Note: the PDK is modified. The flow below ran on ASAP7 with modified .lib files, in which the cells' delays, pin capacitances and power were randomly rescaled. The results are therefore not those of the original ASAP7. The other PDK files (.lef, .gds, wire RC) are unchanged.

==> config.mk <==
export PLATFORM = asap7
export DESIGN_NAME = mem_arbiter
export DESIGN_NICKNAME = d
export VERILOG_FILES = /design/src/rtl/mem_arbiter.sv
export SDC_FILE = /design/constraint.sdc
export NUM_CORES = 1
export LEC_CHECK = 0
export ABC_CLOCK_PERIOD_IN_PS = 310
export BC_NLDM_LIB_FILES = /design/modified/asap7sc7p5t_AO_RVT_FF_nldm_211120.lib /design/modified/asap7sc7p5t_INVBUF_RVT_FF_nldm_220122.lib /design/modified/asap7sc7p5t_OA_RVT_FF_nldm_211120.lib /design/modified/asap7sc7p5t_SIMPLE_RVT_FF_nldm_211120.lib /design/modified/asap7sc7p5t_SEQ_RVT_FF_nldm_220123.lib
export BUFFER_PORTS_ARGS = -buffer_cell BUFx2_ASAP7_75t_R
export CAP_MARGIN = 10
export CORE_MARGIN = 0.75
export CORE_UTILIZATION = 30
export CORNER = BC
export CTS_CLUSTER_DIAMETER = 25
export DETAILED_ROUTE_END_ITERATION = 6
export PLACE_DENSITY_LB_ADDON = 0.05
export SKIP_LAST_GASP = 1
export SLEW_MARGIN = 30
export SYNTH_ARGS = -nofsm -noshare
export SYNTH_HDL_FRONTEND = slang
export SYNTH_SLANG_ARGS = --single-unit
export TNS_END_PERCENT = 30
==> constraint.sdc <==
# times in ps, capacitances in fF
create_clock -name clock -period 310 [get_ports clock]
set_input_delay 46.5 -clock clock [delete_from_list [all_inputs] [get_ports clock]]
set_output_delay 46.5 -clock clock [all_outputs]
set_load 1 [all_outputs]
==> src/rtl/mem_arbiter.sv <==
// rtl/mem_arbiter.sv - two-port (fetch/data) arbiter onto a single-outstanding memory port
module mem_arbiter #(
    parameter int MEM_LAT = 2
) (
    input  logic        clock,
    input  logic        reset,
    input  logic        if_req,
    input  logic [31:0] if_addr,
    output logic        if_ack,
    output logic [31:0] if_rdata,
    input  logic        d_req,
    input  logic        d_wr,
    input  logic [31:0] d_addr,
    input  logic [31:0] d_wdata,
    output logic        d_ack,
    output logic [31:0] d_rdata,
    output logic        mem_en,
    output logic        mem_wr,
    output logic [31:0] mem_addr,
    output logic [31:0] mem_wdata,
    input  logic [31:0] mem_rdata,
    output logic        busy
);

    typedef enum logic [1:0] {S_IDLE, S_ISSUE, S_WAIT, S_RESP} state_t;

    localparam logic       OWN_FETCH = 1'b0;
    localparam logic       OWN_DATA  = 1'b1;
    localparam logic [3:0] CNT_LAST  = 4'(MEM_LAT - 1);

    state_t      r_state;
    state_t      w_next;
    logic [3:0]  r_cnt;
    logic        r_last_grant;
    logic        r_owner;
    logic        r_wr;
    logic [31:0] r_addr;
    logic [31:0] r_wdata;
    logic [31:0] r_if_rdata;
    logic [31:0] r_d_rdata;
    logic        w_any_req;
    logic        w_grant_data;

    // On contention the port that did not win last time gets the grant.
    assign w_any_req    = if_req | d_req;
    assign w_grant_data = d_req & (~if_req | (r_last_grant == OWN_FETCH));

    always_ff @(posedge clock) begin
        if (reset) r_state <= S_IDLE;
        else       r_state <= w_next;
    end

    always_comb begin
        w_next = r_state;
        case (r_state)
            S_IDLE:  if (w_any_req) w_next = S_ISSUE;
            S_ISSUE: w_next = r_wr ? S_RESP : S_WAIT;
            S_WAIT:  if (r_cnt == CNT_LAST) w_next = S_RESP;
            S_RESP:  w_next = S_IDLE;
            default: w_next = S_IDLE;
        endcase
    end

    always_ff @(posedge clock) begin
        if (reset) begin
            r_cnt        <= 4'd0;
            r_last_grant <= OWN_DATA;
            r_owner      <= OWN_FETCH;
            r_wr         <= 1'b0;
            r_addr       <= 32'd0;
            r_wdata      <= 32'd0;
            r_if_rdata   <= 32'd0;
            r_d_rdata    <= 32'd0;
        end else begin
            case (r_state)
                S_IDLE: begin
                    if (w_any_req) begin
                        r_owner      <= w_grant_data;
                        r_last_grant <= w_grant_data;
                        r_addr       <= w_grant_data ? d_addr : if_addr;
                        r_wr         <= w_grant_data & d_wr;
                        r_wdata      <= w_grant_data ? d_wdata : 32'd0;
                    end
                end
                S_ISSUE: begin
                    r_cnt <= 4'd0;
                    if (r_wr) r_d_rdata <= 32'd0;
                end
                S_WAIT: begin
                    r_cnt <= r_cnt + 4'd1;
                    // Last wait cycle: memory data is valid now.
                    if (r_cnt == CNT_LAST) begin
                        if (r_owner == OWN_DATA) r_d_rdata  <= mem_rdata;
                        else                     r_if_rdata <= mem_rdata;
                    end
                end
                default: ;
            endcase
        end
    end

    always_comb begin
        mem_en    = (r_state == S_ISSUE);
        mem_wr    = (r_state == S_ISSUE) & r_wr;
        if_ack    = (r_state == S_RESP) & (r_owner == OWN_FETCH);
        d_ack     = (r_state == S_RESP) & (r_owner == OWN_DATA);
        busy      = (r_state != S_IDLE);
        mem_addr  = r_addr;
        mem_wdata = r_wdata;
        if_rdata  = r_if_rdata;
        d_rdata   = r_d_rdata;
    end

endmodule

==> asap7_excerpts/config.mk <==
# Some lines of asap7/config.mk
# A value set with ?= is a default, which the design's own settings replace.
export DONT_USE_CELLS          = *x1p*_ASAP7* *xp*_ASAP7*
export DONT_USE_CELLS          += SDF* ICG*
export PLACE_DENSITY ?= 0.60
export MIN_ROUTING_LAYER       ?= M2
export MIN_CLK_ROUTING_LAYER   ?= M4
export MAX_ROUTING_LAYER       ?= M7
==> asap7_excerpts/tech.lef <==
# Some lines of asap7/lef/asap7_tech_1x_201209.lef
LAYER M1
  TYPE ROUTING ;
  DIRECTION VERTICAL ;
  PITCH 0.036 ;
  WIDTH 0.018 ;
END M1
LAYER M2
  TYPE ROUTING ;
  DIRECTION HORIZONTAL ;
  WIDTH 0.018 ;
  PITCH 0.045 0.036 ;
END M2
LAYER M3
  TYPE ROUTING ;
  DIRECTION VERTICAL ;
  PITCH 0.036 ;
  WIDTH 0.018 ;
END M3
LAYER M4
  TYPE ROUTING ;
  DIRECTION HORIZONTAL ;
  PITCH 0.048 ;
  WIDTH 0.024 ;
END M4
LAYER M5
  TYPE ROUTING ;
  DIRECTION VERTICAL ;
  PITCH 0.048 ;
  WIDTH 0.024 ;
END M5
LAYER M6
  TYPE ROUTING ;
  DIRECTION HORIZONTAL ;
  PITCH 0.064 ;
  WIDTH 0.032 ;
END M6
LAYER M7
  TYPE ROUTING ;
  DIRECTION VERTICAL ;
  PITCH 0.064 ;
  WIDTH 0.032 ;
  TYPE ROUTING ;
  DIRECTION VERTICAL ;
END M7
# Some lines of asap7/lef/asap7sc7p5t_28_R_1x_220121a.lef
SITE asap7sc7p5t
  CLASS CORE ;
  SIZE 0.054 BY 0.270 ;
END asap7sc7p5t
==> asap7_excerpts/setRC.tcl <==
# Some lines of asap7/setRC.tcl
# kohm/um and fF/um, for estimates until the routed wires are extracted.
set_layer_rc -layer M2 -resistance 4.62311E-02 -capacitance 1.84542E-01
set_layer_rc -layer M3 -resistance 3.63251E-02 -capacitance 1.53955E-01
set_layer_rc -layer M4 -resistance 2.03083E-02 -capacitance 1.89434E-01
set_layer_rc -layer M5 -resistance 1.93005E-02 -capacitance 1.71593E-01
set_layer_rc -layer M6 -resistance 1.18619E-02 -capacitance 1.76146E-01
set_layer_rc -layer M7 -resistance 1.25311E-02 -capacitance 1.47030E-01
set_wire_rc -signal -resistance 3.23151E-02 -capacitance 1.73323E-01
set_wire_rc -clock -resistance 5.13971E-02 -capacitance 1.44549E-01
==> asap7_excerpts/modified/cells.lib <==
/* modified .lib (not the original values) */
/* Excerpt of the modified library that the flow read. It holds, for a selection of cell families,
   the type with the most total area after synthesis (run 1). Some cells of the worst setup path
   after layout (run 1) are included. Some of that path's arcs have their delay table, with only the
   index points near the path's slews and loads. Further tables are examples, with their first few
   index points only. Units and nominal conditions, the same in each file, are given once.
   Everything else is left out. */
/* /design/modified/asap7sc7p5t_AO_RVT_FF_nldm_211120.lib (modified) */
library (asap7sc7p5t_AO_RVT_FF_nldm_211120) {
  delay_model : table_lookup;
  capacitive_load_unit (1,ff);
  leakage_power_unit : "1pW";
  time_unit : "1ps";
  voltage_unit : "1V";
  input_threshold_pct_fall : 50;
  input_threshold_pct_rise : 50;
  nom_voltage : 0.77;
  output_threshold_pct_fall : 50;
  output_threshold_pct_rise : 50;
  slew_lower_threshold_pct_fall : 10;
  slew_lower_threshold_pct_rise : 10;
  slew_upper_threshold_pct_fall : 90;
  slew_upper_threshold_pct_rise : 90;
  lu_table_template (delay_template_7x7_x1) {
    variable_1 : input_net_transition;
    variable_2 : total_output_net_capacitance;
  }
  cell (AO21x1_ASAP7_75t_R) {
    area : 0.08748;
    leakage_power () {
      value : 104.979;
    }
    pin (Y) {
      direction : output;
      function : "(A1 * A2) + (B)";
      max_capacitance : 46.08;
      timing () {
        related_pin : "A1";
        timing_sense : positive_unate;
        timing_type : combinational;
        cell_rise (delay_template_7x7_x1) {
          index_1 ("5, 10");
          index_2 ("0.72, 1.44");
          values ( \
            "8.61385, 10.2029", \
            "9.22719, 10.8188" \
          );
        }
      }
    }
    pin (A1) {
      direction : input;
      capacitance : 0.651008;
      rise_capacitance : 0.651008;
      fall_capacitance : 0.642177;
    }
    pin (A2) {
      direction : input;
      capacitance : 0.665882;
      rise_capacitance : 0.665882;
      fall_capacitance : 0.665701;
    }
    pin (B) {
      direction : input;
      capacitance : 0.666186;
      rise_capacitance : 0.658159;
      fall_capacitance : 0.666186;
    }
  }
}
/* /design/modified/asap7sc7p5t_INVBUF_RVT_FF_nldm_220122.lib (modified) */
library (asap7sc7p5t_INVBUF_RVT_FF_nldm_211120) {
  lu_table_template (delay_template_7x7_x1) {
    variable_1 : input_net_transition;
    variable_2 : total_output_net_capacitance;
  }
  cell (BUFx2_ASAP7_75t_R) {
    area : 0.0729;
    leakage_power () {
      value : 115.682;
    }
    pin (Y) {
      direction : output;
      function : "A";
      max_capacitance : 92.16;
      timing () {
        related_pin : "A";
        timing_sense : positive_unate;
        timing_type : combinational;
        cell_rise (delay_template_7x7_x1) {
          index_1 ("10, 20");
          index_2 ("1.44, 2.88");
          values ( \
            "12.7938, 14.8469", \
            "15.2259, 17.2662" \
          );
        }
      }
    }
    pin (A) {
      direction : input;
      capacitance : 0.450093;
      rise_capacitance : 0.450093;
      fall_capacitance : 0.449831;
    }
  }
  cell (INVx1_ASAP7_75t_R) {
    area : 0.04374;
    leakage_power () {
      value : 41.7487;
    }
    pin (Y) {
      direction : output;
      function : "!A";
      max_capacitance : 46.08;
      timing () {
        related_pin : "A";
        timing_sense : negative_unate;
        timing_type : combinational;
        cell_rise (delay_template_7x7_x1) {
          index_1 ("20, 40, 80");
          index_2 ("2.88, 5.76, 11.52");
          values ( \
            "12.2165, 17.9952, 29.4209", \
            "16.2949, 23.2625, 34.8693", \
            "21.9344, 31.3145, 45.3671" \
          );
        }
      }
    }
    pin (A) {
      direction : input;
      capacitance : 0.50595;
      rise_capacitance : 0.505922;
      fall_capacitance : 0.50595;
    }
  }
}
/* /design/modified/asap7sc7p5t_OA_RVT_FF_nldm_211120.lib (modified) */
library (asap7sc7p5t_OA_RVT_FF_nldm_211120) {
  lu_table_template (delay_template_7x7_x1) {
    variable_1 : input_net_transition;
    variable_2 : total_output_net_capacitance;
  }
  power_lut_template (power_template_7x7_x1) {
    variable_1 : input_transition_time;
    variable_2 : total_output_net_capacitance;
  }
  cell (OA211x2_ASAP7_75t_R) {
    area : 0.11664;
    leakage_power () {
      value : 125.252;
    }
    pin (Y) {
      direction : output;
      function : "(A1 * B * C) + (A2 * B * C)";
      max_capacitance : 92.16;
      timing () {
        related_pin : "A1";
        timing_sense : positive_unate;
        timing_type : combinational;
        cell_rise (delay_template_7x7_x1) {
          index_1 ("5, 10, 20");
          index_2 ("1.44, 2.88, 5.76");
          values ( \
            "13.3577, 15.348, 18.6352", \
            "14.3373, 16.2616, 19.5646", \
            "16.2233, 18.1943, 21.4849" \
          );
        }
      }
      internal_power () {
        related_pin : "C";
        when : "(!A1 * A2 * B)";
        rise_power (power_template_7x7_x1) {
          index_1 ("5, 10");
          index_2 ("1.44, 2.88");
          values ( \
            "0.186241, 0.191109", \
            "0.184514, 0.189217" \
          );
        }
      }
    }
    pin (A1) {
      direction : input;
      capacitance : 0.497873;
      rise_capacitance : 0.493708;
      fall_capacitance : 0.497873;
    }
    pin (A2) {
      direction : input;
      capacitance : 0.524785;
      rise_capacitance : 0.524462;
      fall_capacitance : 0.524785;
    }
    pin (B) {
      direction : input;
      capacitance : 0.402056;
      rise_capacitance : 0.402056;
      fall_capacitance : 0.395868;
    }
    pin (C) {
      direction : input;
      capacitance : 0.41148;
      rise_capacitance : 0.41148;
      fall_capacitance : 0.404011;
    }
  }
}
/* /design/modified/asap7sc7p5t_SIMPLE_RVT_FF_nldm_211120.lib (modified) */
library (asap7sc7p5t_SIMPLE_RVT_FF_nldm_250407) {
  lu_table_template (delay_template_7x7) {
    variable_1 : input_net_transition;
    variable_2 : total_output_net_capacitance;
  }
  power_lut_template (power_template_7x7) {
    variable_1 : input_transition_time;
    variable_2 : total_output_net_capacitance;
  }
  cell (AND2x2_ASAP7_75t_R) {
    area : 0.08748;
    cell_leakage_power : 116.979;
    leakage_power () {
      value : 116.979;
    }
    pin (Y) {
      direction : output;
      function : "(A * B)";
      max_capacitance : 92.16;
      internal_power () {
        related_pin : "B";
        rise_power (power_template_7x7) {
          index_1 ("5, 10, 20");
          index_2 ("1.44, 2.88, 5.76");
          values ( \
            "0.796914, 0.823526, 0.84914", \
            "0.784864, 0.808125, 0.836331", \
            "0.769699, 0.784087, 0.814299" \
          );
        }
      }
    }
    pin (A) {
      direction : input;
      capacitance : 0.52594;
      rise_capacitance : 0.52594;
      fall_capacitance : 0.515439;
    }
    pin (B) {
      direction : input;
      capacitance : 0.53662;
      rise_capacitance : 0.535809;
      fall_capacitance : 0.53662;
    }
  }
  cell (AND3x1_ASAP7_75t_R) {
    area : 0.08748;
    pin (Y) {
      direction : output;
      function : "(A * B * C)";
      max_capacitance : 46.08;
      timing () {
        related_pin : "C";
        timing_sense : positive_unate;
        timing_type : combinational;
        cell_rise (delay_template_7x7) {
          index_1 ("20, 40, 80");
          index_2 ("1.44, 2.88, 5.76");
          values ( \
            "22.4761, 27.1213, 35.448", \
            "24.3481, 29.0723, 37.5276", \
            "27.2027, 31.9647, 40.4772" \
          );
        }
      }
    }
    pin (A) {
      direction : input;
      capacitance : 0.607589;
      rise_capacitance : 0.606752;
      fall_capacitance : 0.607589;
    }
    pin (B) {
      direction : input;
      capacitance : 0.569576;
      rise_capacitance : 0.569576;
      fall_capacitance : 0.559187;
    }
    pin (C) {
      direction : input;
      capacitance : 0.600238;
      rise_capacitance : 0.600238;
      fall_capacitance : 0.589135;
    }
  }
  cell (NAND2x1_ASAP7_75t_R) {
    area : 0.08748;
    cell_leakage_power : 111.725;
    leakage_power () {
      value : 111.725;
    }
    pin (Y) {
      direction : output;
      function : "(!A) + (!B)";
      max_capacitance : 46.08;
      timing () {
        related_pin : "A";
        timing_sense : negative_unate;
        timing_type : combinational;
        cell_rise (delay_template_7x7) {
          index_1 ("5, 10");
          index_2 ("0.72, 1.44, 2.88");
          values ( \
            "7.52229, 9.46448, 13.2398", \
            "9.11216, 11.066, 14.867" \
          );
        }
      }
    }
    pin (A) {
      direction : input;
      capacitance : 1.14372;
      rise_capacitance : 1.14372;
      fall_capacitance : 1.10803;
    }
    pin (B) {
      direction : input;
      capacitance : 1.14538;
      rise_capacitance : 1.14368;
      fall_capacitance : 1.14538;
    }
  }
  cell (NOR2x1_ASAP7_75t_R) {
    area : 0.08748;
    cell_leakage_power : 77.0665;
    leakage_power () {
      value : 77.0665;
    }
    pin (Y) {
      direction : output;
      function : "(!A * !B)";
      max_capacitance : 46.08;
      timing () {
        related_pin : "A";
        timing_sense : negative_unate;
        timing_type : combinational;
        cell_rise (delay_template_7x7) {
          index_1 ("5, 10, 20");
          index_2 ("0.72, 1.44");
          values ( \
            "7.96274, 10.1797", \
            "9.39302, 11.6807", \
            "11.2357, 13.9633" \
          );
        }
      }
    }
    pin (A) {
      direction : input;
      capacitance : 1.01318;
      rise_capacitance : 0.979058;
      fall_capacitance : 1.01318;
    }
    pin (B) {
      direction : input;
      capacitance : 1.0269;
      rise_capacitance : 1.0269;
      fall_capacitance : 1.02507;
    }
  }
  cell (OR3x1_ASAP7_75t_R) {
    area : 0.08748;
    cell_leakage_power : 70.6225;
    leakage_power () {
      value : 70.6225;
    }
    pin (Y) {
      direction : output;
      function : "(A) + (B) + (C)";
      max_capacitance : 46.08;
      timing () {
        related_pin : "A";
        timing_sense : positive_unate;
        timing_type : combinational;
        cell_rise (delay_template_7x7) {
          index_1 ("5, 10");
          index_2 ("0.72, 1.44");
          values ( \
            "11.4834, 13.876", \
            "13.101, 15.4967" \
          );
        }
      }
    }
    pin (A) {
      direction : input;
      capacitance : 0.477197;
      rise_capacitance : 0.477197;
      fall_capacitance : 0.476301;
    }
    pin (B) {
      direction : input;
      capacitance : 0.447627;
      rise_capacitance : 0.439066;
      fall_capacitance : 0.447627;
    }
    pin (C) {
      direction : input;
      capacitance : 0.471776;
      rise_capacitance : 0.462209;
      fall_capacitance : 0.471776;
    }
  }
  cell (XNOR2x2_ASAP7_75t_R) {
    area : 0.16038;
    cell_leakage_power : 174.432;
    leakage_power () {
      value : 174.432;
    }
    pin (Y) {
      direction : output;
      function : "(A * B) + (!A * !B)";
      max_capacitance : 92.16;
      timing () {
        related_pin : "A";
        timing_sense : non_unate;
        timing_type : combinational;
        cell_rise (delay_template_7x7) {
          index_1 ("5, 10, 20");
          index_2 ("1.44, 2.88");
          values ( \
            "13.8927, 15.4118", \
            "14.6668, 16.1895", \
            "16.0216, 17.5425" \
          );
        }
      }
    }
    pin (A) {
      direction : input;
      capacitance : 1.01731;
      rise_capacitance : 1.01128;
      fall_capacitance : 1.01731;
    }
    pin (B) {
      direction : input;
      capacitance : 0.95348;
      rise_capacitance : 0.95348;
      fall_capacitance : 0.863124;
    }
  }
}
/* /design/modified/asap7sc7p5t_SEQ_RVT_FF_nldm_220123.lib (modified) */
library (asap7sc7p5t_SEQ_RVT_FF_nldm_220123) {
  lu_table_template (delay_template_7x7) {
    variable_1 : input_net_transition;
    variable_2 : total_output_net_capacitance;
  }
  power_lut_template (passive_power_template_7x1) {
    variable_1 : input_transition_time;
  }
  cell (DFFHQNx1_ASAP7_75t_R) {
    area : 0.2916;
    leakage_power () {
      value : 179.331;
    }
    pin (QN) {
      direction : output;
      function : "IQN";
      max_capacitance : 46.08;
      timing () {
        related_pin : "CLK";
        timing_sense : non_unate;
        timing_type : rising_edge;
        cell_fall (delay_template_7x7) {
          index_1 ("5, 10, 20");
          index_2 ("2.88, 5.76, 11.52");
          values ( \
            "29.5115, 35.8021, 46.2942", \
            "30.5974, 36.8873, 47.369", \
            "32.5215, 38.8134, 49.3166" \
          );
        }
      }
    }
    pin (CLK) {
      direction : input;
      capacitance : 0.386287;
      rise_capacitance : 0.382912;
      fall_capacitance : 0.386287;
      internal_power () {
        when : "(!D * !QN)";
        fall_power (passive_power_template_7x1) {
          index_1 ("5, 10, 20");
          values ( \
            "0.744537, 0.738527, 0.733178" \
          );
        }
      }
    }
    pin (D) {
      direction : input;
      capacitance : 0.459799;
      rise_capacitance : 0.459799;
      fall_capacitance : 0.458249;
    }
    ff (IQN,IQNN) {
      clocked_on : "CLK";
      next_state : "!D";
    }
  }
}
# results with the modified .lib
# Yosys cells after proc, flatten, opt, wreduce, memory -nomap -nowiden
# Index checks and enable logic that the tools add are counted.
totals:
  in_bits: 133
  ff_bits: 137
  output_inout_bits: 133
  wordCells: 46
op_classes:
  n_reduce_logical: 7
  bitwise_logic: 10
  n_eq_ne: 8
  n_mux: 11
  add_sub_neg: 1
ops:
  columns: ["op", "n"]
  rows:
  - ["$mux W32", 5]
  - ["$pmux W32 S2", 1]
  - ["$pmux W2 S4", 1]
  - ["$pmux W4 S2", 1]
  - ["$ne A2 B2 Y1 const B", 3]
  - ["$and A1 B1 Y1", 5]
  - ["$add A4 B1 Y4 const B", 1]
  - ["$eq A2 B2 Y1 const B", 2]
  - ["$eq A4 B1 Y1 const B", 1]
  - ["$mux W2", 2]
  - ["$reduce_and A2 Y1", 2]
  - ["$reduce_and A4 Y1", 1]
  - ["$reduce_bool A2 Y1", 2]
  - ["$not A1 Y1", 3]
  - ["$reduce_and A3 Y1", 1]
  - ["$eq A2 B1 Y1 const B", 1]
  - ["$logic_not A2 Y1", 1]
  - ["$ne A2 B1 Y1 const B", 1]
  - ["$or A1 B1 Y1", 2]
  - ["$mux W1", 1]

# Longest topological paths before layout
# Gate-level depths: netlist (run 1).
logic_depth:
  ltp_word: 4
  ltp_mapped: 7
  ltp_nobuf: 4

# Least setup slack after synthesis (run 1)
# No wires, ideal clock.
synth_path:
  path_type: "reg2reg"
  startpoint: "reg r_cnt[0]"
  endpoint: "reg r_d_rdata[10], in the netlist d_rdata[10]"
  required_ps: 299.4
  synth_period_minus_slack_ps: 144.4
  setup_ps: 10.6
  path_slack_ps: 165.6
  path_stages_with_launch: 7
  arrival_time_ps: 133.8
  path_buffers: 2
  cell_sequence: "DFFHQNx1 > INVx2 > AND4x1 > BUFx6f > AND4x2 > BUFx6f > AO32x2"
synth_via:
  elab_chain_cells: 3
synth_rtl:
  columns: ["item", "line", "source"]
  rows:
  - ["start: declaration", "33", "logic [3:0] r_cnt;"]
  - ["start signal: assignment", "90", "r_cnt <= r_cnt + 4'd1;"]
  - ["$eq A4 B1 Y1", "92", "if (r_cnt == CNT_LAST) begin"]
  - ["$ne A2 B2 Y1 (no line)", null, null]
  - ["$reduce_and A4 Y1 (no line)", null, null]
  - ["end signal: assignment", "93", "if (r_owner == OWN_DATA) r_d_rdata <= mem_rdata;"]
  - ["end: declaration", "40", "logic [31:0] r_d_rdata;"]
# No other way between the ends.
# A chain may end at the register's enable or synchronous reset.

# Final worst setup path (run 1)
layout_path:
  startpoint: "reg r_state[0]"
  endpoint: "out mem_wr"
layout_via:
  elab_chain_cells: 2
layout_rtl:
  columns: ["item", "line", "source"]
  rows:
  - ["start: declaration", "31", "state_t r_state;"]
  - ["start signal: assignment", "50", "else r_state <= w_next;"]
  - ["$eq A2 B1 Y1", "104", "mem_wr = (r_state == S_ISSUE) & r_wr;"]
  - ["$and A1 B1 Y1", "104", null]
  - ["end: declaration", "18", "output logic mem_wr,"]
# No other way between the ends.

# Use of the excerpt's cells after synthesis (run 1)
synth_cells_by_type:
  columns: ["cell", "n", "total_area_um2"]
  rows:
  - ["DFFHQNx1", 137, 39.949]
  - ["OA211x2", 67, 7.815]
  - ["AND2x2", 72, 6.299]
  - ["INVx1", 137, 5.992]
  - ["AO21x1", 67, 5.861]
  - ["BUFx2", 55, 4.010]
  - ["AND3x1", 6, 0.525]
  - ["OR3x1", 5, 0.437]
  - ["NAND2x1", 4, 0.350]
  - ["XNOR2x2", 2, 0.321]
  - ["NOR2x1", 2, 0.175]
  - ["other types (14)", 153, 17.729]
  - ["all cells", 707, 89.463]

# Worst setup path after layout (run 1), arc by arc
# Loads are pin plus wire capacitance. Wire resistance can move a delay away from a plain table lookup.
layout_launch:
  path_type: "reg2out"
  launch_clk_at_ps: 48.5
layout_arcs:
  columns: ["cell", "pins", "edge_in_out", "input_wire_delay_ps", "in_slew_ps", "load_cap_fF", "arc_delay_ps"]
  rows:
  - ["DFFHQNx1", "CLK->QN", "rise->fall", 0.0, 8.5, 9.78, 43.2]
  - ["INVx1", "A->Y", "fall->rise", 0.6, 43.3, 5.36, 22.7]
  - ["AND3x1", "C->Y", "rise->rise", 0.4, 31.4, 2.13, 25.7]
  - ["BUFx2", "A->Y", "rise->rise", 0.1, 18.8, 2.33, 16.0]
layout_capture:
  arrival_time_ps: 157.9
  required_ps: 263.5
  path_slack_ps: 105.6

# results with the modified .lib
==> results.cfg, run 1 <==
[yosys]
syn_area_per_cell_um2 = 0.127
ys_types = 25
synth_nets = 840
synthCells = 707
synth-seq-cells = 137
yosysWarnings = 1
ys_seq_area_frac = 0.447
synth_area_um2 = 89.5

[sta]
finalMaxSlewViolations = 0
hold_viol_final = 0
worst_slack_ps = 106
finClkSkew_ps = 2.58
hold_ws_ps = 7.15
rsz0062_at_grt = false
setup_violations = 0
clock.fmax_mhz = 4890
worst_pin_slew_ps = 127
fin_crit_ps = 204
fin_crit_sh = 0.659
finalSetupTns_ps = 0
slew_headroom = 0.604

[min_path]
hold_path_startpoint = reset
hp-class = primary input to flop
hold_depth = 2
min_to = r_cnt[3]

[placed_design]
post-place-cells = 1042
pre_cts_slack_ps = 111
hpwl_um = 1660
io_buffer_count = 265
gp_congestion = 0.549
dpl_cell_area_um2 = 108

[cts]
clock_path_buffers = 2
cts_buffers = 17
cts_tree = built
cts_setup_buffers = 0
root_buffer = BUFx4
clkSlewWorstSetupHoldPaths_ps = 9
postCtsResizedCells = 0
clock_sinks = 137
ctsHoldBuffers = 0
cts_max_level = 4
clk-insertion-delay-late_ps = 49

[critical_path]
path_buf_inv = 2
slowest_delay_ps = 43
cp_slowest_cell = DFFHQNx1
crit_family = flip-flops
r2r_cells = 4
cp.required_ps = 264
critPathMaxFanout = 13
ff2ff_setup_slack_ps = 112
crit_type = flop to primary output
start_kind = flop
crit_chain = INVx1 > AND3x1 > BUFx2
reg2reg_from = r_cnt[0]
reg2reg_to = d_rdata[24]
cp-end-kind = primary output
arrival_ps = 158

[power_and_ir_drop]
ir_drop_mv = 4.03
seqPwrFrac = 0.425
comb_power_share = 0.235
p_switching_mw = 0.484
p_leak_nw = 91.4
clkPwrFrac = 0.340
p_total_mw = 1.93
p_per_area_mw_per_mm2 = 17000
internal_power_mw = 1.44
netSwitchingFraction = 0.251

[routing]
post_drt_wl_per_cell_um = 2.15
routed_wl_um = 2310
drc_errors = 0
firstDrtPassIters = 3
vias_per_cell = 6.66
final_antenna_net_count = 0
drt_iter0_drc = 155
vias = 7155

[floorplanning]
num_rows = 63
die_y_um = 18.8
io_pins = 266
die_area_um2 = 352
fp.dieW_um = 18.8
start_util = 0.305
core_area_um2 = 293

[global_route]
grt_usage = 0.0782
grt_max_degree = 52
first_global_vias = 6928
gr-total-overflow = 0
grt_pass1_wl_um = 3490

[cells_and_area]
layout_common_cells = 267 x BUFx2, 137 x DFFHQNx1, 136 x INVx1
fin_nets = 1068
layout_commonest_cell = BUFx2
area_growth_pct = 26.7
antennaDiodeCount = 0
drive_gt1_frac = 0.579
design_area_um2 = 113
fin_cells = 1074
fin_util = 0.387

[outcome]
status = finished, final reports clean

[job]
drv_cap = 0
## logic make-up after synthesis
logic type,after synthesis,synth area share
compound gates,273,0.334
buf+inv,203,0.126
flops,137,0.447
simple gates,92,0.0904
xor+xnor,2,0.00359
## power by group through the flow
stage | Combinational (mW) | Sequential [mW] | Clock [mW]
detailed placement | 0.455 | 0.836 | 0
floorplan | 0.355 | 0.819 | 0
finish | 0.452 | 0.817 | 0.655
global placement | 0.453 | 0.837 | 0
global route | 0.479 | 0.820 | 0.691
CTS | 0.457 | 0.818 | 0.669
## synth_stat cells (all sizes together)
library cell    n  area [um2]
AND2           72        6.30
AND3            6       0.525
AND4            2       0.219
AO21           67        5.86
AO22           33        4.33
AO32           33        4.29
AOI21           1       0.117
BUF            64        5.15
DFFHQN        137        39.9
INV           139        6.11
NAND2           4       0.350
NOR2            2       0.175
OA21           68        6.94
OA211          67        7.81
OAI21           3       0.350
OAI22           1       0.146
OR2             1      0.0875
OR3             5       0.437
XNOR2           2       0.321
## worst reg2reg max path: stages, from the launching register on
cell and delay, ps:
DFFHQNx1 31, INVx2 7, AND4x1 55, AND4x2 67, AO32x2 30
## routing by layer
layer  global-route usage  routed length, um
M2                  0.177                952
M3                  0.145                995
M4                 0.0366                234
M5                 0.0270                124
M6                      0                  0
M7                      0                  0
## flip-flops by register name, summed over array words and instances (netlist names)
name / cells
if_rdata: 32
r_owner: 1
r_state: 2
r_cnt: 4
mem_addr: 32
r_last_grant: 1
d_rdata: 32
mem_wdata: 32
r_wr: 1
## cell type report
| cell class | instances | area (um2) |
|---|---|---|
| tap | 126 | 3.67 |
| sequential | 137 | 39.9 |
| multi-input combinational | 367 | 38.3 |
| inverter | 139 | 6.12 |
| timing repair buffer | 273 | 20.1 |
| clock buffer | 21 | 3.92 |
| clock inverter | 11 | 1.28 |
| fill | 1523 | 180 |
## worst max path at each step
stage	startpoint	endpoint	slack [ps]	depth (start not counted)
2_1_floorplan	r_cnt[0]	d_rdata[10]	166	6
3_3_place_gp	d_req	mem_wdata[21]	114	5
3_5_place_dp	d_req	mem_wdata[1]	111	5
4_1_cts	r_state[0]	mem_wr	102	3
5_1_grt	r_state[0]	mem_wr	95	3
6_report	r_state[0]	mem_wr	106	3
(Power assumes the default switching activity.)
==> run 2, diff against run 1 <==
ABC_CLOCK_PERIOD_IN_PS = 180   (was 310)
clock period = 180 ps   (was 310 ps; I/O delays follow)
# results with the modified .lib
==> run 2 against run 1 <==
  * Sequential share of layout area fell by 2.6 points
  * Hold slack got worse by 4.2 ps
  * Clock power increased by 66%
  * Utilization is 3.0 points higher
  * Critical path depth rose by 1
  * Combinational power increased by 90%
  * Largest cell class unchanged
  * Largest power group unchanged
==> results.cfg, run 2 (synthesis results as in run 1) <==
[critical_path]
crit_type = flop to primary output
path_buf_inv = 3
ff2ff_setup_slack_ps = 17
start_kind = flop
r2r_cells = 5
cp-end-kind = primary output
reg2reg_to = d_rdata[27]
crit_family = buffers and inverters
crit_chain = INVx1 > BUFx3 > AND3x1 > BUFx2
critPathMaxFanout = 7
arrival_ps = 141
cp_slowest_cell = DFFHQNx1
reg2reg_from = r_cnt[0]
cp.required_ps = 153
slowest_delay_ps = 35

[cells_and_area]
antennaDiodeCount = 0
layout_commonest_cell = BUFx2
fin_nets = 1180
layout_common_cells = 365 x BUFx2, 137 x DFFHQNx1, 136 x INVx1
fin_util = 0.417
drive_gt1_frac = 0.624
area_growth_pct = 36.7
fillers = 1528

[cts]
clock_sinks = 137
cts_max_level = 4
postCtsResizedCells = 0
cts_setup_buffers = 0
cts_buffers = 17
root_buffer = BUFx4
cts_tree = built
clock_path_buffers = 2
ctsHoldBuffers = 99
clkSlewWorstSetupHoldPaths_ps = 9
clk-insertion-delay-late_ps = 50

[power_and_ir_drop]
ir_drop_mv = 6.86
p_per_area_mw_per_mm2 = 27400
p_leak_nw = 98.9

[floorplanning]
fp.dieW_um = 18.8
start_util = 0.305
core_area_um2 = 293
num_rows = 63
io_pins = 266
die_area_um2 = 352
die_y_um = 18.8

[sta]
hold_viol_final = 0
hold_ws_ps = 2.91
finClkSkew_ps = 2.62
clock.fmax_mhz = 5950
fin_crit_sh = 0.934
rsz0062_at_grt = false
fin_crit_ps = 168
setup_violations = 0
slew_headroom = 0.602
finalMaxSlewViolations = 0
worst_pin_slew_ps = 127
finalSetupTns_ps = 0

[global_route]
gr-total-overflow = 0
first_global_vias = 7500
grt_pass1_wl_um = 3610
grt_usage = 0.0807
grt_max_degree = 40

[placed_design]
gp_congestion = 0.562
io_buffer_count = 265
hpwl_um = 1710

[routing]
drc_errors = 0
vias = 7622
drt_iter0_drc = 154
post_drt_wl_per_cell_um = 1.96
firstDrtPassIters = 4
routed_wl_um = 2330
vias_per_cell = 6.43
final_antenna_net_count = 0

[min_path]
hold_depth = 3
hp-class = primary input to flop
min_to = r_state[1]
hold_path_startpoint = reset

[outcome]
status = finished, final reports clean

[job]
drv_cap = 0
==> run 2: layout make-up <==
class                      instances  area, um2  area share
clock buffer                      18       3.44      0.0281
clock inverter                    14       2.04      0.0167
inverter                         139       6.12      0.0501
multi-input combinational        367       38.3       0.313
sequential                       137       39.9       0.327
tap                              126       3.67      0.0301
timing repair buffer             385       28.8       0.235
==> run 2: worst max path at each step <==
stage	slack [ps]	depth (start not counted)	endpoint	start
floorplan	36	6	d_rdata[10]	r_cnt[0]
global placement	19	5	if_rdata[10]	r_cnt[2]
finish	12	4	if_ack	r_state[0]
detailed placement	16	5	d_rdata[30]	r_cnt[0]
CTS	10	4	if_ack	r_state[0]
global route	4	4	if_ack	r_state[0]
==> run 2: stage by stage <==
stage	total power [mW]	setup slack [ps]	instance area (um2)	instances
finish	3.35	11.8	122	1186
global route	3.46	4.05	122	1186
CTS	3.38	9.53	122	1186
detailed placement	2.24	16.2	110	1055
global placement	2.24	18.5	110	1055
floorplan	2.02	35.6	89.5	707
==> run 2: layer usage <==
layer	wire, um	global-route usage	up-vias
M7	0	0	-
M1	-	-	3064
M6	0	0	0
M5	111	0.0274	0
M3	1030	0.154	477
M4	221	0.0327	158
M2	959	0.181	3923
==> run 2: worst register-to-register path: stages (launching register included) <==
cell and delay (ps):
DFFHQNx1 31, INVx2 7, AND4x1 26, BUFx6f 20, OAI22x1 40, AO32x2 34
==> run 2: power breakdown <==
part / total (mW) / internal [mW] / switching [mW]
logic: 0.859 / 0.471 / 0.389
clock network: 1.09 / 0.652 / 0.442
registers: 1.40 / 1.36 / 0.0395
total: 3.35 / 2.48 / 0.870
==> run 3, diff against run 2 <==
BUFFER_PORTS_ARGS = -buffer_cell BUFx4_ASAP7_75t_R   (was -buffer_cell BUFx2_ASAP7_75t_R)
RECOVER_POWER = 50   (was default)
# results with the modified .lib
==> run 3 against run 2 <==
  * Count of clock-buffer cells in the layout increased by 2
  * Via count down 5.5%
  * Sequential power hardly changed
  * Combinational power grew 9.3%
  * Critical path type unchanged
  * Largest cell class unchanged
  * Global-route usage down 0.32 points
  * Critical endpoint unchanged
  * Sequential share of layout area fell by 0.76 points
  * Register-to-register slack got worse by 2 ps
==> results.cfg, run 3 (synthesis results as in run 1) <==
[outcome]
status = finished, final reports clean

[floorplanning]
num_rows = 63
core_area_um2 = 293
fp.dieW_um = 18.8
io_pins = 266
die_y_um = 18.8
start_util = 0.305
die_area_um2 = 352

[critical_path]
cp-end-kind = primary output
start_kind = flop
slowest_delay_ps = 35
arrival_ps = 145
crit_type = flop to primary output
crit_chain = INVx1 > BUFx3 > AND3x1 > BUFx4
cp.required_ps = 153
r2r_cells = 5
cp_slowest_cell = DFFHQNx1
critPathMaxFanout = 7

[cells_and_area]
ff_latch_area_um2 = 39.9
antennaDiodeCount = 0
multi_input_area_um2 = 38.3
fin_nets = 1118
fillers = 1417
drive_gt1_frac = 0.600
area_growth_pct = 39.9
layout_common_cells = 266 x BUFx4, 137 x DFFHQNx1, 136 x INVx1
layout_commonest_cell = BUFx4

[sta]
fin_crit_sh = 0.954
rsz0062_at_grt = false
finalMaxSlewViolations = 0
setup_violations = 0
worst_pin_slew_ps = 100
finClkSkew_ps = 2.52
clock.fmax_mhz = 5820
hold_viol_final = 0
worst_slack_ps = 8.23
fin_crit_ps = 172
finalSetupTns_ps = 0
slew_headroom = 0.686

[cts]
cts_buffers = 17
cts_tree = built
cts_setup_buffers = 0
root_buffer = BUFx4
clock_path_buffers = 2
clk-insertion-delay-late_ps = 49
clock_sinks = 137
cts_max_level = 4
postCtsResizedCells = 0
clkSlewWorstSetupHoldPaths_ps = 9

[routing]
final_antenna_net_count = 0
routed_wl_um = 2280
firstDrtPassIters = 4
drc_errors = 0
vias = 7205
drt_iter0_drc = 132
vias_per_cell = 6.42
post_drt_wl_per_cell_um = 2.03

[global_route]
grt_pass1_wl_um = 3470
grt_usage = 0.0775
first_global_vias = 6992
grt_max_degree = 38
gr-total-overflow = 0

[placed_design]
io_buffer_count = 265
pre_cts_slack_ps = 16.5
gp_congestion = 0.555
hpwl_um = 1710

[job]
drv_cap = 0

[min_path]
hold_depth = 3
hp-class = primary input to flop

[power_and_ir_drop]
ir_drop_mv = 7.23
p_per_area_mw_per_mm2 = 27600
p_leak_nw = 107
==> run 3: changes by cell type in the layout (fill, tap and decap cells not counted) <==
cell / delta
INVx6: -1
CKINVDCx5p33: -1
CKINVDCx6p67: -1
BUFx2: -326
BUFx3: -2
BUFx6f: +1
INVx5: +2
INVx4: -1
INVx3: -1
BUFx8: +1
BUFx12: +1
BUFx4: +265
==> run 3: path summary, 6_finish.rpt <==
| path | slack, ps | to | start |
|---|---|---|---|
| min | 3 | mem_addr[2] | if_addr[2] |
| max | 8 | if_ack | r_state[0] |
| min reg2reg | 31 | d_rdata[31] | d_rdata[31] |
| max reg2reg | 16 | d_rdata[26] | r_cnt[0] |
==> run 3: cell type report <==
cell class / instances / area share
clock inverters: 11 / 0.0104
inverters: 139 / 0.0489
repair buffers: 323 / 0.256
flip-flops and latches: 137 / 0.319
well taps: 126 / 0.0294
clock buffers: 20 / 0.0307
multi-input cells: 367 / 0.306
==> run 3: timing repair <==
action	CTS	global route
hold buffers	34	3
setup endpoints to repair	0	0
hold endpoints to repair	34	3
==> run 3: power breakdown <==
part / switching, mW / internal [mW] / leakage [nW]
clock network: 0.411 / 0.704 / 5.93
logic: 0.380 / 0.559 / 74.9
registers: 0.0400 / 1.36 / 26.6
total: 0.831 / 2.62 / 107
==> run 3: metal layers <==
metal	up-vias	global-route usage	wire length (um)	part of all wire
M7	-	0	0	0
M6	0	0	0	0
M5	0	0.0266	117	0.051
M4	148	0.0434	265	0.12
M3	442	0.142	1000	0.44
M2	3676	0.170	894	0.39
M1	2939	-	-	-
==> run 3: stage by stage <==
stage	std cells	hold slack, ps	power (mW)	utilization	cell area (um2)
4_1_cts	1120	1.05	3.48	0.427	125
2_1_floorplan	707	23.0	2.02	-	89.5
5_1_grt	1123	0.217	3.56	0.427	125
3_5_place_dp	1055	31.1	2.36	0.401	117
3_3_place_gp	1055	31.2	2.35	0.401	117
6_report	1123	3.06	3.45	0.427	125
==> run 3: critical path, delay by kind of cell, from the launching register on <==
| family | cells | cell delay, ps |
|---|---|---|
| simple gates | 1 | 19 |
| buf+inv | 3 | 40 |
| flops | 1 | 35 |
